`src/rtl/csr_trap_ctrl_if.sv`:
```
`default_nettype none
// ============================================================================
// Module      : csr_trap_ctrl_if
// Description : Bundle of signals between the pipeline and the machine-mode
//               CSR / trap controller.
//               master : pipeline side. Drives the CSR write/read requests,
//                        the memory-stage instruction info and the interrupt
//                        request lines.
//               slave  : CSR block side. Returns the read data, the trap code,
//                        mepc and mtvec.
// Revision    : 1.0 - initial release
// ============================================================================
interface csr_trap_ctrl_if;
  logic        csr_we_i;
  logic [11:0] csr_waddr_i;
  logic [31:0] csr_wdata_i;
  logic [11:0] csr_raddr_i;
  logic [31:0] csr_rdata_o;
  logic        mem_valid_i;
  logic [31:0] mem_pc_i;
  logic        exc_ecall_i;
  logic        exc_ebreak_i;
  logic        exc_illegal_i;
  logic        exc_ldmis_i;
  logic        exc_stmis_i;
  logic        exc_mret_i;
  logic        timer_irq_i;
  logic        ext_irq_i;
  logic [31:0] excepttype_o;
  logic [31:0] mepc_o;
  logic [31:0] mtvec_o;

  modport master (
    output csr_we_i, csr_waddr_i, csr_wdata_i, csr_raddr_i,
    output mem_valid_i, mem_pc_i,
    output exc_ecall_i, exc_ebreak_i, exc_illegal_i,
    output exc_ldmis_i, exc_stmis_i, exc_mret_i,
    output timer_irq_i, ext_irq_i,
    input  csr_rdata_o, excepttype_o, mepc_o, mtvec_o
  );

  modport slave (
    input  csr_we_i, csr_waddr_i, csr_wdata_i, csr_raddr_i,
    input  mem_valid_i, mem_pc_i,
    input  exc_ecall_i, exc_ebreak_i, exc_illegal_i,
    input  exc_ldmis_i, exc_stmis_i, exc_mret_i,
    input  timer_irq_i, ext_irq_i,
    output csr_rdata_o, excepttype_o, mepc_o, mtvec_o
  );
endinterface
`default_nettype wire

```
`src/rtl/csr_trap_ctrl.sv`:
```
`default_nettype none
// ============================================================================
// Module      : csr_trap_ctrl
// Description : Machine-mode CSR file and trap controller. Holds mstatus,
//               mie, mtvec, mepc, mcause, mip (read-only) and the 64-bit
//               mcycle counter; prioritises memory-stage exceptions and
//               interrupts into a trap code and performs the trap / mret
//               state updates.
// Ports       : clk  - clock, all state changes on its rising edge
//               rst  - asynchronous active-high reset
//               bus  - csr_trap_ctrl_if.slave: CSR write/read port,
//                      memory-stage instruction info, interrupt lines,
//                      trap code, mepc and mtvec outputs
// Revision    : 1.0 - initial release
// ============================================================================
module csr_trap_ctrl #(
  parameter logic [31:0] MTVEC_RESET = 32'h0000_0000
) (
  input wire logic        clk,
  input wire logic        rst,
  csr_trap_ctrl_if.slave  bus
);

  localparam logic [11:0] c_addr_mstatus = 12'h300;
  localparam logic [11:0] c_addr_mie     = 12'h304;
  localparam logic [11:0] c_addr_mtvec   = 12'h305;
  localparam logic [11:0] c_addr_mepc    = 12'h341;
  localparam logic [11:0] c_addr_mcause  = 12'h342;
  localparam logic [11:0] c_addr_mip     = 12'h344;
  localparam logic [11:0] c_addr_mcycle  = 12'hB00;
  localparam logic [11:0] c_addr_mcycleh = 12'hB80;

  localparam logic [31:0] c_exc_none    = 32'd0;
  localparam logic [31:0] c_exc_ecall   = 32'd1;
  localparam logic [31:0] c_exc_ebreak  = 32'd2;
  localparam logic [31:0] c_exc_timer   = 32'd3;
  localparam logic [31:0] c_exc_ext     = 32'd4;
  localparam logic [31:0] c_exc_illegal = 32'd5;
  localparam logic [31:0] c_exc_ldmis   = 32'd6;
  localparam logic [31:0] c_exc_stmis   = 32'd7;
  localparam logic [31:0] c_exc_mret    = 32'hFFFF_FFFF;

  localparam logic [31:0] c_epc_mask    = 32'hFFFF_FFFC;

  // --------------------------------------------------------------------------
  // State
  // --------------------------------------------------------------------------
  logic        r_mstatus_mie;
  logic        r_mstatus_mpie;
  logic        r_mie_mtie;
  logic        r_mie_meie;
  logic [31:0] r_mtvec;
  logic [31:0] r_mepc;      // bits 1:0 are always stored as 0
  logic [31:0] r_mcause;
  logic [63:0] r_mcycle;

  // --------------------------------------------------------------------------
  // Write decode
  // --------------------------------------------------------------------------
  logic w_wr_mstatus, w_wr_mie, w_wr_mtvec, w_wr_mepc, w_wr_mcause;
  logic w_wr_mcycle, w_wr_mcycleh;

  assign w_wr_mstatus = bus.csr_we_i && (bus.csr_waddr_i == c_addr_mstatus);
  assign w_wr_mie     = bus.csr_we_i && (bus.csr_waddr_i == c_addr_mie);
  assign w_wr_mtvec   = bus.csr_we_i && (bus.csr_waddr_i == c_addr_mtvec);
  assign w_wr_mepc    = bus.csr_we_i && (bus.csr_waddr_i == c_addr_mepc);
  assign w_wr_mcause  = bus.csr_we_i && (bus.csr_waddr_i == c_addr_mcause);
  assign w_wr_mcycle  = bus.csr_we_i && (bus.csr_waddr_i == c_addr_mcycle);
  assign w_wr_mcycleh = bus.csr_we_i && (bus.csr_waddr_i == c_addr_mcycleh);

  // --------------------------------------------------------------------------
  // Trap prioritisation
  // --------------------------------------------------------------------------
  logic        w_ext_pend;
  logic        w_tmr_pend;
  logic [31:0] w_exc;
  logic        w_trap;
  logic        w_mret;
  logic [31:0] w_cause;

  // Level-sensitive: nothing is remembered while masked.
  assign w_ext_pend = bus.ext_irq_i   && r_mie_meie && r_mstatus_mie;
  assign w_tmr_pend = bus.timer_irq_i && r_mie_mtie && r_mstatus_mie;

  always_comb begin
    w_exc = c_exc_none;
    if (!rst && bus.mem_valid_i) begin
      if      (w_ext_pend)        w_exc = c_exc_ext;
      else if (w_tmr_pend)        w_exc = c_exc_timer;
      else if (bus.exc_illegal_i) w_exc = c_exc_illegal;
      else if (bus.exc_ecall_i)   w_exc = c_exc_ecall;
      else if (bus.exc_ebreak_i)  w_exc = c_exc_ebreak;
      else if (bus.exc_ldmis_i)   w_exc = c_exc_ldmis;
      else if (bus.exc_stmis_i)   w_exc = c_exc_stmis;
      else if (bus.exc_mret_i)    w_exc = c_exc_mret;
    end
  end

  assign w_trap = (w_exc != c_exc_none) && (w_exc != c_exc_mret);
  assign w_mret = (w_exc == c_exc_mret);

  always_comb begin
    w_cause = 32'd0;
    case (w_exc)
      c_exc_ext:     w_cause = 32'h8000_000B;
      c_exc_timer:   w_cause = 32'h8000_0007;
      c_exc_illegal: w_cause = 32'd2;
      c_exc_ecall:   w_cause = 32'd11;
      c_exc_ebreak:  w_cause = 32'd3;
      c_exc_ldmis:   w_cause = 32'd4;
      c_exc_stmis:   w_cause = 32'd6;
      default:       w_cause = 32'd0;
    endcase
  end

  // --------------------------------------------------------------------------
  // Registers. Trap and mret updates take precedence over a coincident CSR
  // write to the registers they modify.
  // --------------------------------------------------------------------------
  always_ff @(posedge clk or posedge rst) begin
    if (rst) begin
      r_mstatus_mie  <= 1'b0;
      r_mstatus_mpie <= 1'b0;
    end else if (w_trap) begin
      r_mstatus_mpie <= r_mstatus_mie;
      r_mstatus_mie  <= 1'b0;
    end else if (w_mret) begin
      r_mstatus_mie  <= r_mstatus_mpie;
      r_mstatus_mpie <= 1'b1;
    end else if (w_wr_mstatus) begin
      r_mstatus_mie  <= bus.csr_wdata_i[3];
      r_mstatus_mpie <= bus.csr_wdata_i[7];
    end
  end

  always_ff @(posedge clk or posedge rst) begin
    if (rst) begin
      r_mepc   <= 32'd0;
      r_mcause <= 32'd0;
    end else if (w_trap) begin
      r_mepc   <= bus.mem_pc_i & c_epc_mask;
      r_mcause <= w_cause;
    end else begin
      if (w_wr_mepc)   r_mepc   <= bus.csr_wdata_i & c_epc_mask;
      if (w_wr_mcause) r_mcause <= bus.csr_wdata_i;
    end
  end

  always_ff @(posedge clk or posedge rst) begin
    if (rst) begin
      r_mie_mtie <= 1'b0;
      r_mie_meie <= 1'b0;
      r_mtvec    <= MTVEC_RESET;
    end else begin
      if (w_wr_mie) begin
        r_mie_mtie <= bus.csr_wdata_i[7];
        r_mie_meie <= bus.csr_wdata_i[11];
      end
      if (w_wr_mtvec) r_mtvec <= bus.csr_wdata_i;
    end
  end

  // A write to either half loads that half and holds the other for the cycle.
  always_ff @(posedge clk or posedge rst) begin
    if (rst) begin
      r_mcycle <= 64'd0;
    end else if (w_wr_mcycle) begin
      r_mcycle[31:0]  <= bus.csr_wdata_i;
    end else if (w_wr_mcycleh) begin
      r_mcycle[63:32] <= bus.csr_wdata_i;
    end else begin
      r_mcycle <= r_mcycle + 64'd1;
    end
  end

  // --------------------------------------------------------------------------
  // Read port with write-to-read bypass
  // --------------------------------------------------------------------------
  logic [31:0] w_rdata;

  always_comb begin
    w_rdata = 32'd0;
    if (bus.csr_we_i && (bus.csr_waddr_i == bus.csr_raddr_i)) begin
      w_rdata = bus.csr_wdata_i;
    end else begin
      case (bus.csr_raddr_i)
        c_addr_mstatus: w_rdata = {24'd0, r_mstatus_mpie, 3'd0, r_mstatus_mie, 3'd0};
        c_addr_mie:     w_rdata = {20'd0, r_mie_meie, 3'd0, r_mie_mtie, 7'd0};
        c_addr_mtvec:   w_rdata = r_mtvec;
        c_addr_mepc:    w_rdata = r_mepc;
        c_addr_mcause:  w_rdata = r_mcause;
        c_addr_mip:     w_rdata = {20'd0, bus.ext_irq_i, 3'd0, bus.timer_irq_i, 7'd0};
        c_addr_mcycle:  w_rdata = r_mcycle[31:0];
        c_addr_mcycleh: w_rdata = r_mcycle[63:32];
        default:        w_rdata = 32'd0;
      endcase
    end
  end

  assign bus.csr_rdata_o  = w_rdata;
  assign bus.excepttype_o = w_exc;
  assign bus.mtvec_o      = w_wr_mtvec ? bus.csr_wdata_i : r_mtvec;
  // Forced to 0 in reset so a pending write cannot leak out as a return address.
  assign bus.mepc_o       = rst        ? 32'd0 :
                            w_wr_mepc  ? (bus.csr_wdata_i & c_epc_mask) : r_mepc;

endmodule
`default_nettype wire

```
`src/flat_wrapper.sv`:
```
// flat-port wrapper written by rule: the top's interface ports become plain ports
module csr_trap_ctrl_flat 
#(
  parameter logic [31:0] MTVEC_RESET = 32'h0000_0000
)
  (clk, rst, bus_csr_we_i, bus_csr_waddr_i, bus_csr_wdata_i, bus_csr_raddr_i, bus_mem_valid_i, bus_mem_pc_i, bus_exc_ecall_i, bus_exc_ebreak_i, bus_exc_illegal_i, bus_exc_ldmis_i, bus_exc_stmis_i, bus_exc_mret_i, bus_timer_irq_i, bus_ext_irq_i, bus_csr_rdata_o, bus_excepttype_o, bus_mepc_o, bus_mtvec_o);
  csr_trap_ctrl_if bus_i ();
  input wire logic clk;
  input wire logic rst;
  input wire logic [$bits(bus_i.csr_we_i)-1:0] bus_csr_we_i;
  input wire logic [$bits(bus_i.csr_waddr_i)-1:0] bus_csr_waddr_i;
  input wire logic [$bits(bus_i.csr_wdata_i)-1:0] bus_csr_wdata_i;
  input wire logic [$bits(bus_i.csr_raddr_i)-1:0] bus_csr_raddr_i;
  input wire logic [$bits(bus_i.mem_valid_i)-1:0] bus_mem_valid_i;
  input wire logic [$bits(bus_i.mem_pc_i)-1:0] bus_mem_pc_i;
  input wire logic [$bits(bus_i.exc_ecall_i)-1:0] bus_exc_ecall_i;
  input wire logic [$bits(bus_i.exc_ebreak_i)-1:0] bus_exc_ebreak_i;
  input wire logic [$bits(bus_i.exc_illegal_i)-1:0] bus_exc_illegal_i;
  input wire logic [$bits(bus_i.exc_ldmis_i)-1:0] bus_exc_ldmis_i;
  input wire logic [$bits(bus_i.exc_stmis_i)-1:0] bus_exc_stmis_i;
  input wire logic [$bits(bus_i.exc_mret_i)-1:0] bus_exc_mret_i;
  input wire logic [$bits(bus_i.timer_irq_i)-1:0] bus_timer_irq_i;
  input wire logic [$bits(bus_i.ext_irq_i)-1:0] bus_ext_irq_i;
  output wire logic [$bits(bus_i.csr_rdata_o)-1:0] bus_csr_rdata_o;
  output wire logic [$bits(bus_i.excepttype_o)-1:0] bus_excepttype_o;
  output wire logic [$bits(bus_i.mepc_o)-1:0] bus_mepc_o;
  output wire logic [$bits(bus_i.mtvec_o)-1:0] bus_mtvec_o;
  assign bus_i.csr_we_i = bus_csr_we_i;
  assign bus_i.csr_waddr_i = bus_csr_waddr_i;
  assign bus_i.csr_wdata_i = bus_csr_wdata_i;
  assign bus_i.csr_raddr_i = bus_csr_raddr_i;
  assign bus_i.mem_valid_i = bus_mem_valid_i;
  assign bus_i.mem_pc_i = bus_mem_pc_i;
  assign bus_i.exc_ecall_i = bus_exc_ecall_i;
  assign bus_i.exc_ebreak_i = bus_exc_ebreak_i;
  assign bus_i.exc_illegal_i = bus_exc_illegal_i;
  assign bus_i.exc_ldmis_i = bus_exc_ldmis_i;
  assign bus_i.exc_stmis_i = bus_exc_stmis_i;
  assign bus_i.exc_mret_i = bus_exc_mret_i;
  assign bus_i.timer_irq_i = bus_timer_irq_i;
  assign bus_i.ext_irq_i = bus_ext_irq_i;
  assign bus_csr_rdata_o = bus_i.csr_rdata_o;
  assign bus_excepttype_o = bus_i.excepttype_o;
  assign bus_mepc_o = bus_i.mepc_o;
  assign bus_mtvec_o = bus_i.mtvec_o;
  csr_trap_ctrl #(.MTVEC_RESET(MTVEC_RESET)) u_core (.clk(clk), .rst(rst), .bus(bus_i));
endmodule
```
`config.mk`:
```
export PLATFORM = asap7
export DESIGN_NAME = csr_trap_ctrl_flat
export DESIGN_NICKNAME = d
export VERILOG_FILES = /design/src/rtl/csr_trap_ctrl_if.sv /design/src/rtl/csr_trap_ctrl.sv /design/src/flat_wrapper.sv
export SDC_FILE = /design/constraint.sdc
export NUM_CORES = 1
export LEC_CHECK = 0
export ABC_AREA = 1
export BUFFER_PORTS_ARGS = -buffer_cell BUFx2_ASAP7_75t_R
export CORE_MARGIN = 1.2
export CORE_UTILIZATION = 50
export CORNER = WC
export DETAILED_ROUTE_END_ITERATION = 12
export GPL_ROUTABILITY_DRIVEN = 0
export PLACE_DENSITY = 0.82
export SYNTH_ARGS = -nofsm -noshare
export SYNTH_HDL_FRONTEND = slang
export SYNTH_SLANG_ARGS = --single-unit
```
`constraint.sdc`:
```
# times in ps, capacitances in fF
create_clock -name clk -period 995 [get_ports clk]
set_clock_uncertainty 20 [all_clocks]
set_input_delay 199 -clock clk [delete_from_list [all_inputs] [get_ports clk]]
set_output_delay 199 -clock clk [all_outputs]
set_load 0.5 [all_outputs]
```
==> metrics.md, run 1 <==
| Metric | Value |
|---|---|
| Outcome | complete, no violations |
| Worst min path class | input pin to async pin |
| Yosys warns | 1 |
| CTS Buf Count | 17 |
| Worst Setup SP | bus_csr_raddr_i[0] |
| Total grt overflow | 0 |
| Total die area | between 500 and 600 um^2 |
| Root Buffer | BUFx4 |
| Violation count after the first detailed-route iteration | 389 |
| Max-cap violations | 0 |
| DP Worst Slack | 99.3 ps |
| Yosys top cell area share | 29.9% |
| Max Clk Rate | approximately 1100 MHz |
| DRC viols | 0 |
| Reg clk slew, reported paths | ~27 ps |
| GRT Util Overall | 12.2% |
| Synthesized instance count | 1739 |
| RSZ-0062 raised after global routing | false |
| Mapped Area | 208 um^2 |
| Average cell area after synthesis | 0.119 um^2 |
| Worst Slack Setup Final | between 80 and 90 ps |
| Hold bufs inserted after CTS | 0 |
| Setup TNS | 0 ps |
| IO Port Bufs | 225 |
| Setup bufs post-CTS | 0 |
| Setup violators final | 0 |
| Register bit total from synthesis | 164 |
| Rows | 74 |
| Tmin final | 912 ps |
| Critical path's top delay family | simple AND/OR/NAND/NOR gates |
| Startpoint Class | input pin |
| Netlist cell types | 39 |
| First-pass GRT wire length | 8.02 mm |
| Ant diodes | 0 |
| Critical path, cell by cell | BUFx2 -> NOR2x1 -> NAND2x1 -> NOR2x1 -> NAND3x1 -> BUFx6f -> OAI22x1 -> OAI21x1 -> NAND2x1 -> BUFx2 |
| Via count | between 15000 and 20000 |
| DRT Pass-1 Iters | 5 |
| Starting Density | 51.2% |
| Crit-path slowest cell | NAND3x1 |
| Drt via density | 7.45 |
| Synth-to-layout area growth | 11.7% |
| Die height | 22.8 um |
| Vias in the first global route | around 15000 |
| Die Wd | about 23 um |
| Post-DRT Antenna Nets | 0 |
| Final Hold Vio Count | 0 |
| CORE AREA | 406 um^2 |
| Max transition margin | between 10% and 20% |
| R2R Path Start | u_core.r_mie_meie |
| Clock buffer depth | 2 |
| PD cells | about 1500 mW/mm^2 |
| Max-slew violations | 0 |
| Async S/R FF share, synth | 100% |
| Synth area leader | DFFASRHQNx1 |
| Peak supply drop | 0.977 mV |
| Worst setup EP type | output port |
| WP depth | 10 |
| Hold Slack | 71.2 ps |
| Peak per-stage delay on the critical path | about 110 ps |
| Skew-Pair Late Insertion Delay | 130 ps |
| TritonCTS clock tree | built |
| Leak Pwr | 2850 nW |
| Largest cells by area after synthesis | DFFASRHQNx1 (30%), NOR2x1 (11%), NAND2x1 (10%) |
| DP Wirelength | 4.15 mm |
| Crit Path Class | input pin to output port |
| Commonest cells in the netlist | NOR2x1 (268), NAND2x1 (238), INVx1 (189) |
| Count leader, synth | NOR2x1 |
| Share of post-route cells with drive strength above 1 | 23.2% |
| Maximum net fanout on the critical path | 12 |
| WL final | ~5.3 mm |
| CTS-repair resized insts | 0 |
| NumNets Final | about 2100 |
| Post-DR wirelength/cell | 2.39 um |
| Crit share post-route | 91.6% |
| R2R depth | 9 |
| Total power draw | roughly 360 uW |
| Io pins | around 230 |
| Post-synthesis sequential area ratio | roughly 30% |
| H-tree levels | 4 |
| Ys flop type | DFFASRHQNx1 |
| CP bufs+invs | 3 |
| Largest net degree at the start of global routing | 72 |
| Required time of the critical path | a little under 800 ps |
| Worst-Margin Slew | 259 ps |
| CP Data Arrival Time | 693 ps |
| CTS Sinks | roughly 160 |
==> kinds of logic after synthesis <==
group	share of synthesized area (%)
compound gates	25.1
xor+xnor	0.857
buf+inv	9.73
flops	29.9
other cells	0.0211
simple gates	34.3
==> placed cells by master, fill, tap and decap left out, types with 56 or more instances in the layout <==
cell,instances
INVx1,188
AO21x1,165
DFFASRHQNx1,164
OAI21x1,155
BUFx2,236
TIEHIx1,164
NOR2x1,268
AND2x2,114
OAI22x1,56
NAND2x1,238
==> stage by stage <==
stage / cells / util (%) / instance area, um^2
final: 2202 / 57.2 / 232
after global routing: 2202 / 57.2 / 232
after CTS: 2202 / 57.2 / 232
after detailed placement: 2170 / 55.9 / 227
after global placement: 2170 / 55.9 / 227
after floorplan: 1902 / - / 215
==> power breakdown <==
group,internal [mW],switching (mW)
clock,0.0685,0.0642
combinational,0.0320,0.0510
sequential,0.126,0.0117
total,0.226,0.127
==> state kept, by name (all words and copies together) (netlist names) <==
register               cells
u_core.r_mepc             32
u_core.r_mtvec            32
u_core.r_mie_meie          1
u_core.r_mstatus_mpie      1
u_core.r_mie_mtie          1
u_core.r_mstatus_mie       1
u_core.r_mcycle           64
u_core.r_mcause           32
==> layer usage <==
layer | vias to the layer above | routed length [um] | track usage (%)
M3 | 1407 | 2490 | 23.6
M6 | 0 | 4 | 0
M7 | - | 0 | 0
M4 | 204 | 833 | 4.10
M5 | 4 | 225 | 3.42
M1 | 6007 | - | -
M2 | 8778 | 1710 | 28.7
==> final timing paths <==
kind / endpoint / slack [ps]
min in group clk: u_core.r_mepc[23] / 78
min: u_core.r_mepc[19] / 71
max in group asynchronous: u_core.r_mcycle[31] / 682
min reg2reg: u_core.r_mcycle[18] / 84
max: bus_csr_rdata_o[20] / 83
max reg2reg: u_core.r_mepc[27] / 338
==> cell type report <==
cell class | instances | area, um^2
inverter | 197 | 8.92
multi-input combinational | 1246 | 125
clock buffer | 20 | 3.85
timing repair buffer | 251 | 19.0
tie | 164 | 7.17
sequential | 164 | 62.2
tap | 148 | 4.32
clock inverter | 12 | 1.39
fill | 2068 | 174
Note: power is estimated with default switching activity, not from simulation.
==> run 2, diff against run 1 <==
--- a/config.mk
+++ b/config.mk
@@ -5,14 +5,13 @@
 export SDC_FILE = /design/constraint.sdc
 export NUM_CORES = 1
 export LEC_CHECK = 0
-export ABC_AREA = 1
 export BUFFER_PORTS_ARGS = -buffer_cell BUFx2_ASAP7_75t_R
 export CORE_MARGIN = 1.2
 export CORE_UTILIZATION = 50
 export CORNER = WC
 export DETAILED_ROUTE_END_ITERATION = 12
 export GPL_ROUTABILITY_DRIVEN = 0
-export PLACE_DENSITY = 0.82
+export PLACE_DENSITY = 0.83
 export SYNTH_ARGS = -nofsm -noshare
 export SYNTH_HDL_FRONTEND = slang
 export SYNTH_SLANG_ARGS = --single-unit
==> run 2 against run 1 <==
- total power fell by 1.5%
- non-clock buffer count increased by 5
- utilization shrank 0.074 points
- maximum frequency decreased by 2.7%
==> metrics.md, run 2 <==
| Metric | Value |
|---|---|
| DP Wirelength | 3.46 mm |
| Worst Setup SP | bus_csr_waddr_i[5] |
| Setup bufs post-CTS | 0 |
| Yosys warns | 1 |
| Crit share post-route | 94.2% |
| Post-DR wirelength/cell | 2.73 um |
| Worst setup EP type | output port |
| Total power draw | 351 uW |
| Clock buffer depth | 2 |
| IO Port Bufs | 225 |
| CP Data Arrival Time | 718 ps |
| Final Hold Vio Count | 0 |
| WL final | 4.74 mm |
| Drt via density | 8.43 |
| Largest net degree at the start of global routing | between 70 and 80 |
| Commonest cells after routing, fill and taps aside | BUFx2 (238), DFFASRHQNx1 (164), TIEHIx1 (164), NAND2x1 (151), AO21x1 (140) |
| DRC viols | 0 |
| Mapped Area | ~170 um^2 |
| Maximum net fanout on the critical path | 12 |
| Crit-path slowest cell | OR3x1 |
| Total die area | 441 um^2 |
| WL M2 | 1.48 mm |
| Worst-Margin Slew | 292 ps |
| Peak supply drop | 0.874 mV |
| Most used cell, CP | OR3x1 |
| Reg clk slew, reported paths | 28 ps |
| R2R Path Start | u_core.r_mcycle[27] |
| Starting Density | between 50% and 60% |
| Hold bufs inserted after CTS | 0 |
| Largest reg by FF count | u_core.r_mcycle |
| Root Buffer | BUFx4 |
| Max Clk Rate | 1070 MHz |
| CORE AREA | 340 um^2 |
| Max transition margin | a little under 9% |
| Critical path, cell by cell | BUFx2 -> OR3x1 -> OR4x1 -> OR3x1 -> OR3x1 -> BUFx3 -> NAND2x1 -> OA211x2 -> BUFx2 |
| Leak Pwr | around 2300 nW |
| Post-DRT Antenna Nets | 0 |
| R2r setup slk | 235 ps |
| GRT Util Overall | around 13% |
| Rows | 68 |
| R2R depth | 7 |
| RSZ-0062 raised after global routing | false |
| CTS Sinks | 164 |
| Peak per-stage delay on the critical path | 106 ps |
| CTS-repair resized insts | 0 |
| Max reg flops | 64 |
| Via count | between 10000 and 15000 |
| Max-slew violations | 0 |
| H-tree levels | 4 |
| Die height | 21.0 um |
| Outcome | complete, no violations |
| Critical path's top delay family | simple AND/OR/NAND/NOR gates |
| Worst min path class | input pin to async pin |
| DRT Pass-1 Iters | 4 |
| Synthesized instance count | 1343 |
| Startpoint Class | input pin |
| Yosys top cell area share | 36.0% |
| Average cell area after synthesis | about 0.13 um^2 |
| WP depth | 9 |
| Vias in the first global route | 12900 |
| Violation count after the first detailed-route iteration | 487 |
| Setup TNS | 0 ps |
| Max-cap violations | 0 |
| CP bufs+invs | 3 |
| Commonest cells in the netlist | BUFx2 (191), DFFASRHQNx1 (164), NAND2x1 (151) |
| M3 WL | 2.32 mm |
| Commonest non-fill, non-tap cell in the layout | BUFx2 |
| Share of post-route cells with drive strength above 1 | 34.3% |
| Total grt overflow | 0 |
| Skew-Pair Late Insertion Delay | 129 ps |
| Ys flop type | DFFASRHQNx1 |
| Tmin final | about 940 ps |
| Die Wd | roughly 21 um |
| Count leader, synth | BUFx2 |
| Synth area leader | DFFASRHQNx1 |
| TritonCTS clock tree | built |
| Crit Path Class | input pin to output port |
| Io pins | approximately 230 |
| Register bit total from synthesis | 164 |
| Post-synthesis sequential area ratio | 36.0% |
| Setup violators final | 0 |
| Async S/R FF share, synth | between 90% and 100% |
| Synth-to-layout area growth | 12.4% |
| Required time of the critical path | 776 ps |
| Ant diodes | 0 |
| NumNets Final | about 1700 |
| Wire length on M4 | around 750 um |
| Netlist cell types | 31 |
| PD cells | around 1800 mW/mm^2 |
| Largest cells by area after synthesis | DFFASRHQNx1 (36%), BUFx2 (8.1%), NAND2x1 (7.6%) |
| First-pass GRT wire length | 7.10 mm |
| CTS Buf Count | 17 |
## run 2: cell count changes after synthesis, sizes merged, moves of 26 or more
cell,previous run,this run
NOR2,277,37
OAI21,155,30
OA211,0,109
INV,197,96
AND2,115,16
NAND2,245,151
OA21,25,92
BUF,131,194
AOI21,55,20
OR4,1,36
AO32,0,32
NAND3,30,0
AO22,1,27
## run 2: worst paths after layout
path	endpoint
worst max-delay path	bus_mepc_o[30]
worst min-delay path	u_core.r_mepc[4]
worst max register to register	u_core.r_mcycle[62]
worst min register to register	u_core.r_mcause[2]
max in group asynchronous	u_core.r_mtvec[29]
min in group clk	u_core.r_mcause[2]
## run 2: kinds of logic after synthesis
logic type,after synthesis,share of synthesized area [%]
AO/OA/AOI/OAI,524,33.7
XOR/XNOR,9,0.835
other,1,0.0253
flip-flops,164,36.0
buffers and inverters,290,10.7
AND/OR/NAND/NOR,355,18.8
## run 2: worst reg2reg max path, delay by kind of cell, from the launching register on
family          cells  stage delay [ps]
compound gates      1               57
flops               1              141
simple gates        6              529
## run 2: layer usage
| metal | global-route usage (%) | vias up | part of all wire [%] |
|---|---|---|---|
| M3 | 25.9 | 1437 | 49 |
| M5 | 3.50 | 0 | 4.0 |
| M7 | 0 | - | 0 |
| M4 | 3.98 | 175 | 16 |
| M6 | 0 | 0 | 0 |
| M2 | 28.6 | 7937 | 31 |
| M1 | - | 5079 | - |
## run 2: report_power, final
| group | switching (mW) | internal (mW) | leakage [nW] |
|---|---|---|---|
| registers | 0.0138 | 0.127 | 384 |
| clock network | 0.0655 | 0.0648 | 94.4 |
| logic | 0.0383 | 0.0390 | 1830 |
| total | 0.118 | 0.231 | 2310 |
## run 2: cell type report
class                      count  area [um^2]
clock buffer                  19         3.62
sequential                   164         62.2
timing repair buffer         256         19.4
multi-input combinational    888         92.2
tap                          136         3.97
clock inverter                13         1.44
tie                          164         7.17
inverter                      96         4.26
fill                        1736          146
## run 2: metrics by stage
| step | instances | utilization (%) | hold slack [ps] | setup WS (ps) | instance area, um^2 |
|---|---|---|---|---|---|
| detailed placement | 1704 | 55.6 | 67.7 | 65.1 | 189 |
| floorplan | 1506 | - | 63.8 | 136 | 180 |
| CTS | 1736 | 57.1 | 67.5 | 65.4 | 194 |
| global placement | 1704 | 55.6 | 66.0 | 72.4 | 189 |
| finish | 1736 | 57.1 | 67.0 | 57.7 | 194 |
| global route | 1736 | 57.1 | 66.0 | 45.5 | 194 |
==> run 3, diff against run 2 <==
==> constraint.sdc (replaced) <==
# times in ps, capacitances in fF
create_clock -name clk -period 995 [get_ports clk]
set_clock_uncertainty 20 [all_clocks]
set_input_delay 99.5 -clock clk [delete_from_list [all_inputs] [get_ports clk]]
set_output_delay 99.5 -clock clk [all_outputs]
set_load 0.5 [all_outputs]
==> run 3 against run 2 <==
- highest routed layer unchanged
- sequential power is essentially flat
- routed wire length grew 0.74%
- die area is the same
- clock power is essentially flat
- worst setup slack gained 130 ps
- largest cell class unchanged
- count of clock-buffer cells in the layout grew 1
==> metrics.md, run 3 (same netlist as run 2, synthesis figures left out) <==
| Metric | Value |
|---|---|
| Worst min path class | input pin to async pin |
| Vias in the first global route | 12900 |
| Worst-Margin Slew | 260 ps |
| Total grt overflow | 0 |
| Max transition margin | 18.6% |
| Reg clk slew, reported paths | between 20 and 30 ps |
| Rows | 68 |
| Max reg flops | 64 |
| Tmin final | 807 ps |
| Leak Pwr | 2310 nW |
| Via count | ~15000 |
| Hold Slack | 2.25 ps |
| Total power draw | 350 uW |
| Setup bufs post-CTS | 0 |
| CORE AREA | 340 um^2 |
| Starting Density | 50.8% |
| Wire length on M4 | 783 um |
| Startpoint Class | input pin |
| Util after Layout | slightly below 60% |
| DRT Pass-1 Iters | 4 |
| IO Port Bufs | around 230 |
| Largest net degree at the start of global routing | 69 |
| Ant diodes | 0 |
| NumNets Final | 1723 |
| Final Hold Vio Count | 0 |
| Required time of the critical path | 876 ps |
| Share of post-route cells with drive strength above 1 | 35.7% |
| First-pass GRT wire length | between 7 and 8 mm |
| Area of the multi-input gates | 92.2 um^2 |
| R2R Path Start | u_core.r_mcycle[27] |
| Outcome | complete, no violations |
| Max-cap violations | 0 |
| Max Clk Rate | roughly 1200 MHz |
| Worst flop-to-flop path endpoint | u_core.r_mcycle[62] |
| H-tree levels | 4 |
| CP Data Arrival Time | 688 ps |
| Skew-Pair Late Insertion Delay | around 130 ps |
| Total die area | 441 um^2 |
| Die height | 21.0 um |
| Drt via density | 8.39 |
| GRT Util Overall | 12.9% |
| Setup violators final | 0 |
| Io pins | 228 |
| CTS-repair resized insts | 0 |
| Commonest cells after routing, fill and taps aside | BUFx2 (285), DFFASRHQNx1 (164), TIEHIx1 (164), NAND2x1 (151), AO21x1 (140) |
| Die Wd | 21.0 um |
| Maximum net fanout on the critical path | 31 |
| Violation count after the first detailed-route iteration | 435 |
| Post-DRT Antenna Nets | 0 |
| WL final | 4.77 mm |
| M3 WL | 2.36 mm |
| Post-DR wirelength/cell | 2.70 um |
| Crit Path Class | input pin to output port |
| Reg area | 62.2 um^2 |
| Setup TNS | 0 ps |
| Largest reg by FF count | u_core.r_mcycle |
| Crit share post-route | 81.1% |
| Worst setup EP type | output port |
| WL M2 | 1.48 mm |
| DP Wirelength | roughly 3.5 mm |
| PD cells | 1780 mW/mm^2 |
| RSZ-0062 raised after global routing | false |
| R2r setup slk | 237 ps |
| Synth-to-layout area growth | 13.4% |
| Commonest non-fill, non-tap cell in the layout | BUFx2 |
| TritonCTS clock tree | built |
| Clock buffer depth | 2 |
| DRC viols | 0 |
| CTS Buf Count | 17 |
| Root Buffer | BUFx4 |
| Peak supply drop | 1.04 mV |
| CTS Sinks | 164 |
| Max-slew violations | 0 |
| Fill cell count | 1719 |
| R2R depth | 7 |
-- run 3: area by class of cell --
type / instances / share of cell area, %
clock buffers: 20 / 1.90
clock inverters: 11 / 0.491
inverters: 96 / 2.17
multi-input cells: 888 / 47.1
flip-flops and latches: 164 / 31.7
well taps: 136 / 2.02
tie cells: 164 / 3.66
repair buffers: 292 / 11.0
-- run 3: metal layers --
metal | vias up | share of wire (%) | global-route usage (%)
M7 | - | 0 | 0
M6 | 0 | 0 | 0
M5 | 0 | 3.2 | 3.22
M4 | 156 | 16 | 4.03
M3 | 1513 | 49 | 26.2
M2 | 8048 | 31 | 29.5
M1 | 5150 | - | -
-- run 3: worst max-delay path, cell delays in order --
cell and delay [ps]:
BUFx2 33, OR3x1 62, OR4x1 83, OR3x1 57, OR3x1 125, BUFx3 101, NAND2x1 37, OA211x2 46
BUFx2 29
-- run 3: report_power, final --
part / total [mW] / leakage (nW) / internal [mW] / switching [mW]
Sequential: 0.141 / 384 / 0.127 / 0.0139
Combinational: 0.0812 / 1840 / 0.0404 / 0.0390
Clock: 0.127 / 91.2 / 0.0647 / 0.0621
Total: 0.350 / 2310 / 0.232 / 0.115
-- run 3: through the flow --
step / area (um^2) / setup slack (ps) / instances
final: 196 / 188 / 1771
after global routing: 196 / 177 / 1771
after CTS: 195 / 201 / 1763
after detailed placement: 188 / 204 / 1700
after global placement: 188 / 211 / 1700
after floorplan: 180 / 190 / 1506
-- run 3: worst max path at each step --
stage | start | end | slack (ps) | depth (start not counted)
detailed placement | bus_csr_waddr_i[5] | bus_mepc_o[15] | 204 | 9
global route | bus_csr_waddr_i[5] | bus_mepc_o[14] | 177 | 9
finish | bus_csr_waddr_i[5] | bus_mepc_o[14] | 188 | 9
global placement | bus_csr_waddr_i[5] | bus_mepc_o[15] | 211 | 9
floorplan | rst | bus_mepc_o[24] | 190 | 4
CTS | bus_csr_waddr_i[5] | bus_mepc_o[15] | 201 | 9
-- run 3: timing repair --
action | in CTS | in global routing
endpoints found under the hold margin | 32 | 8
endpoints found under the setup margin | 0 | 0
hold buffers | 32 | 8
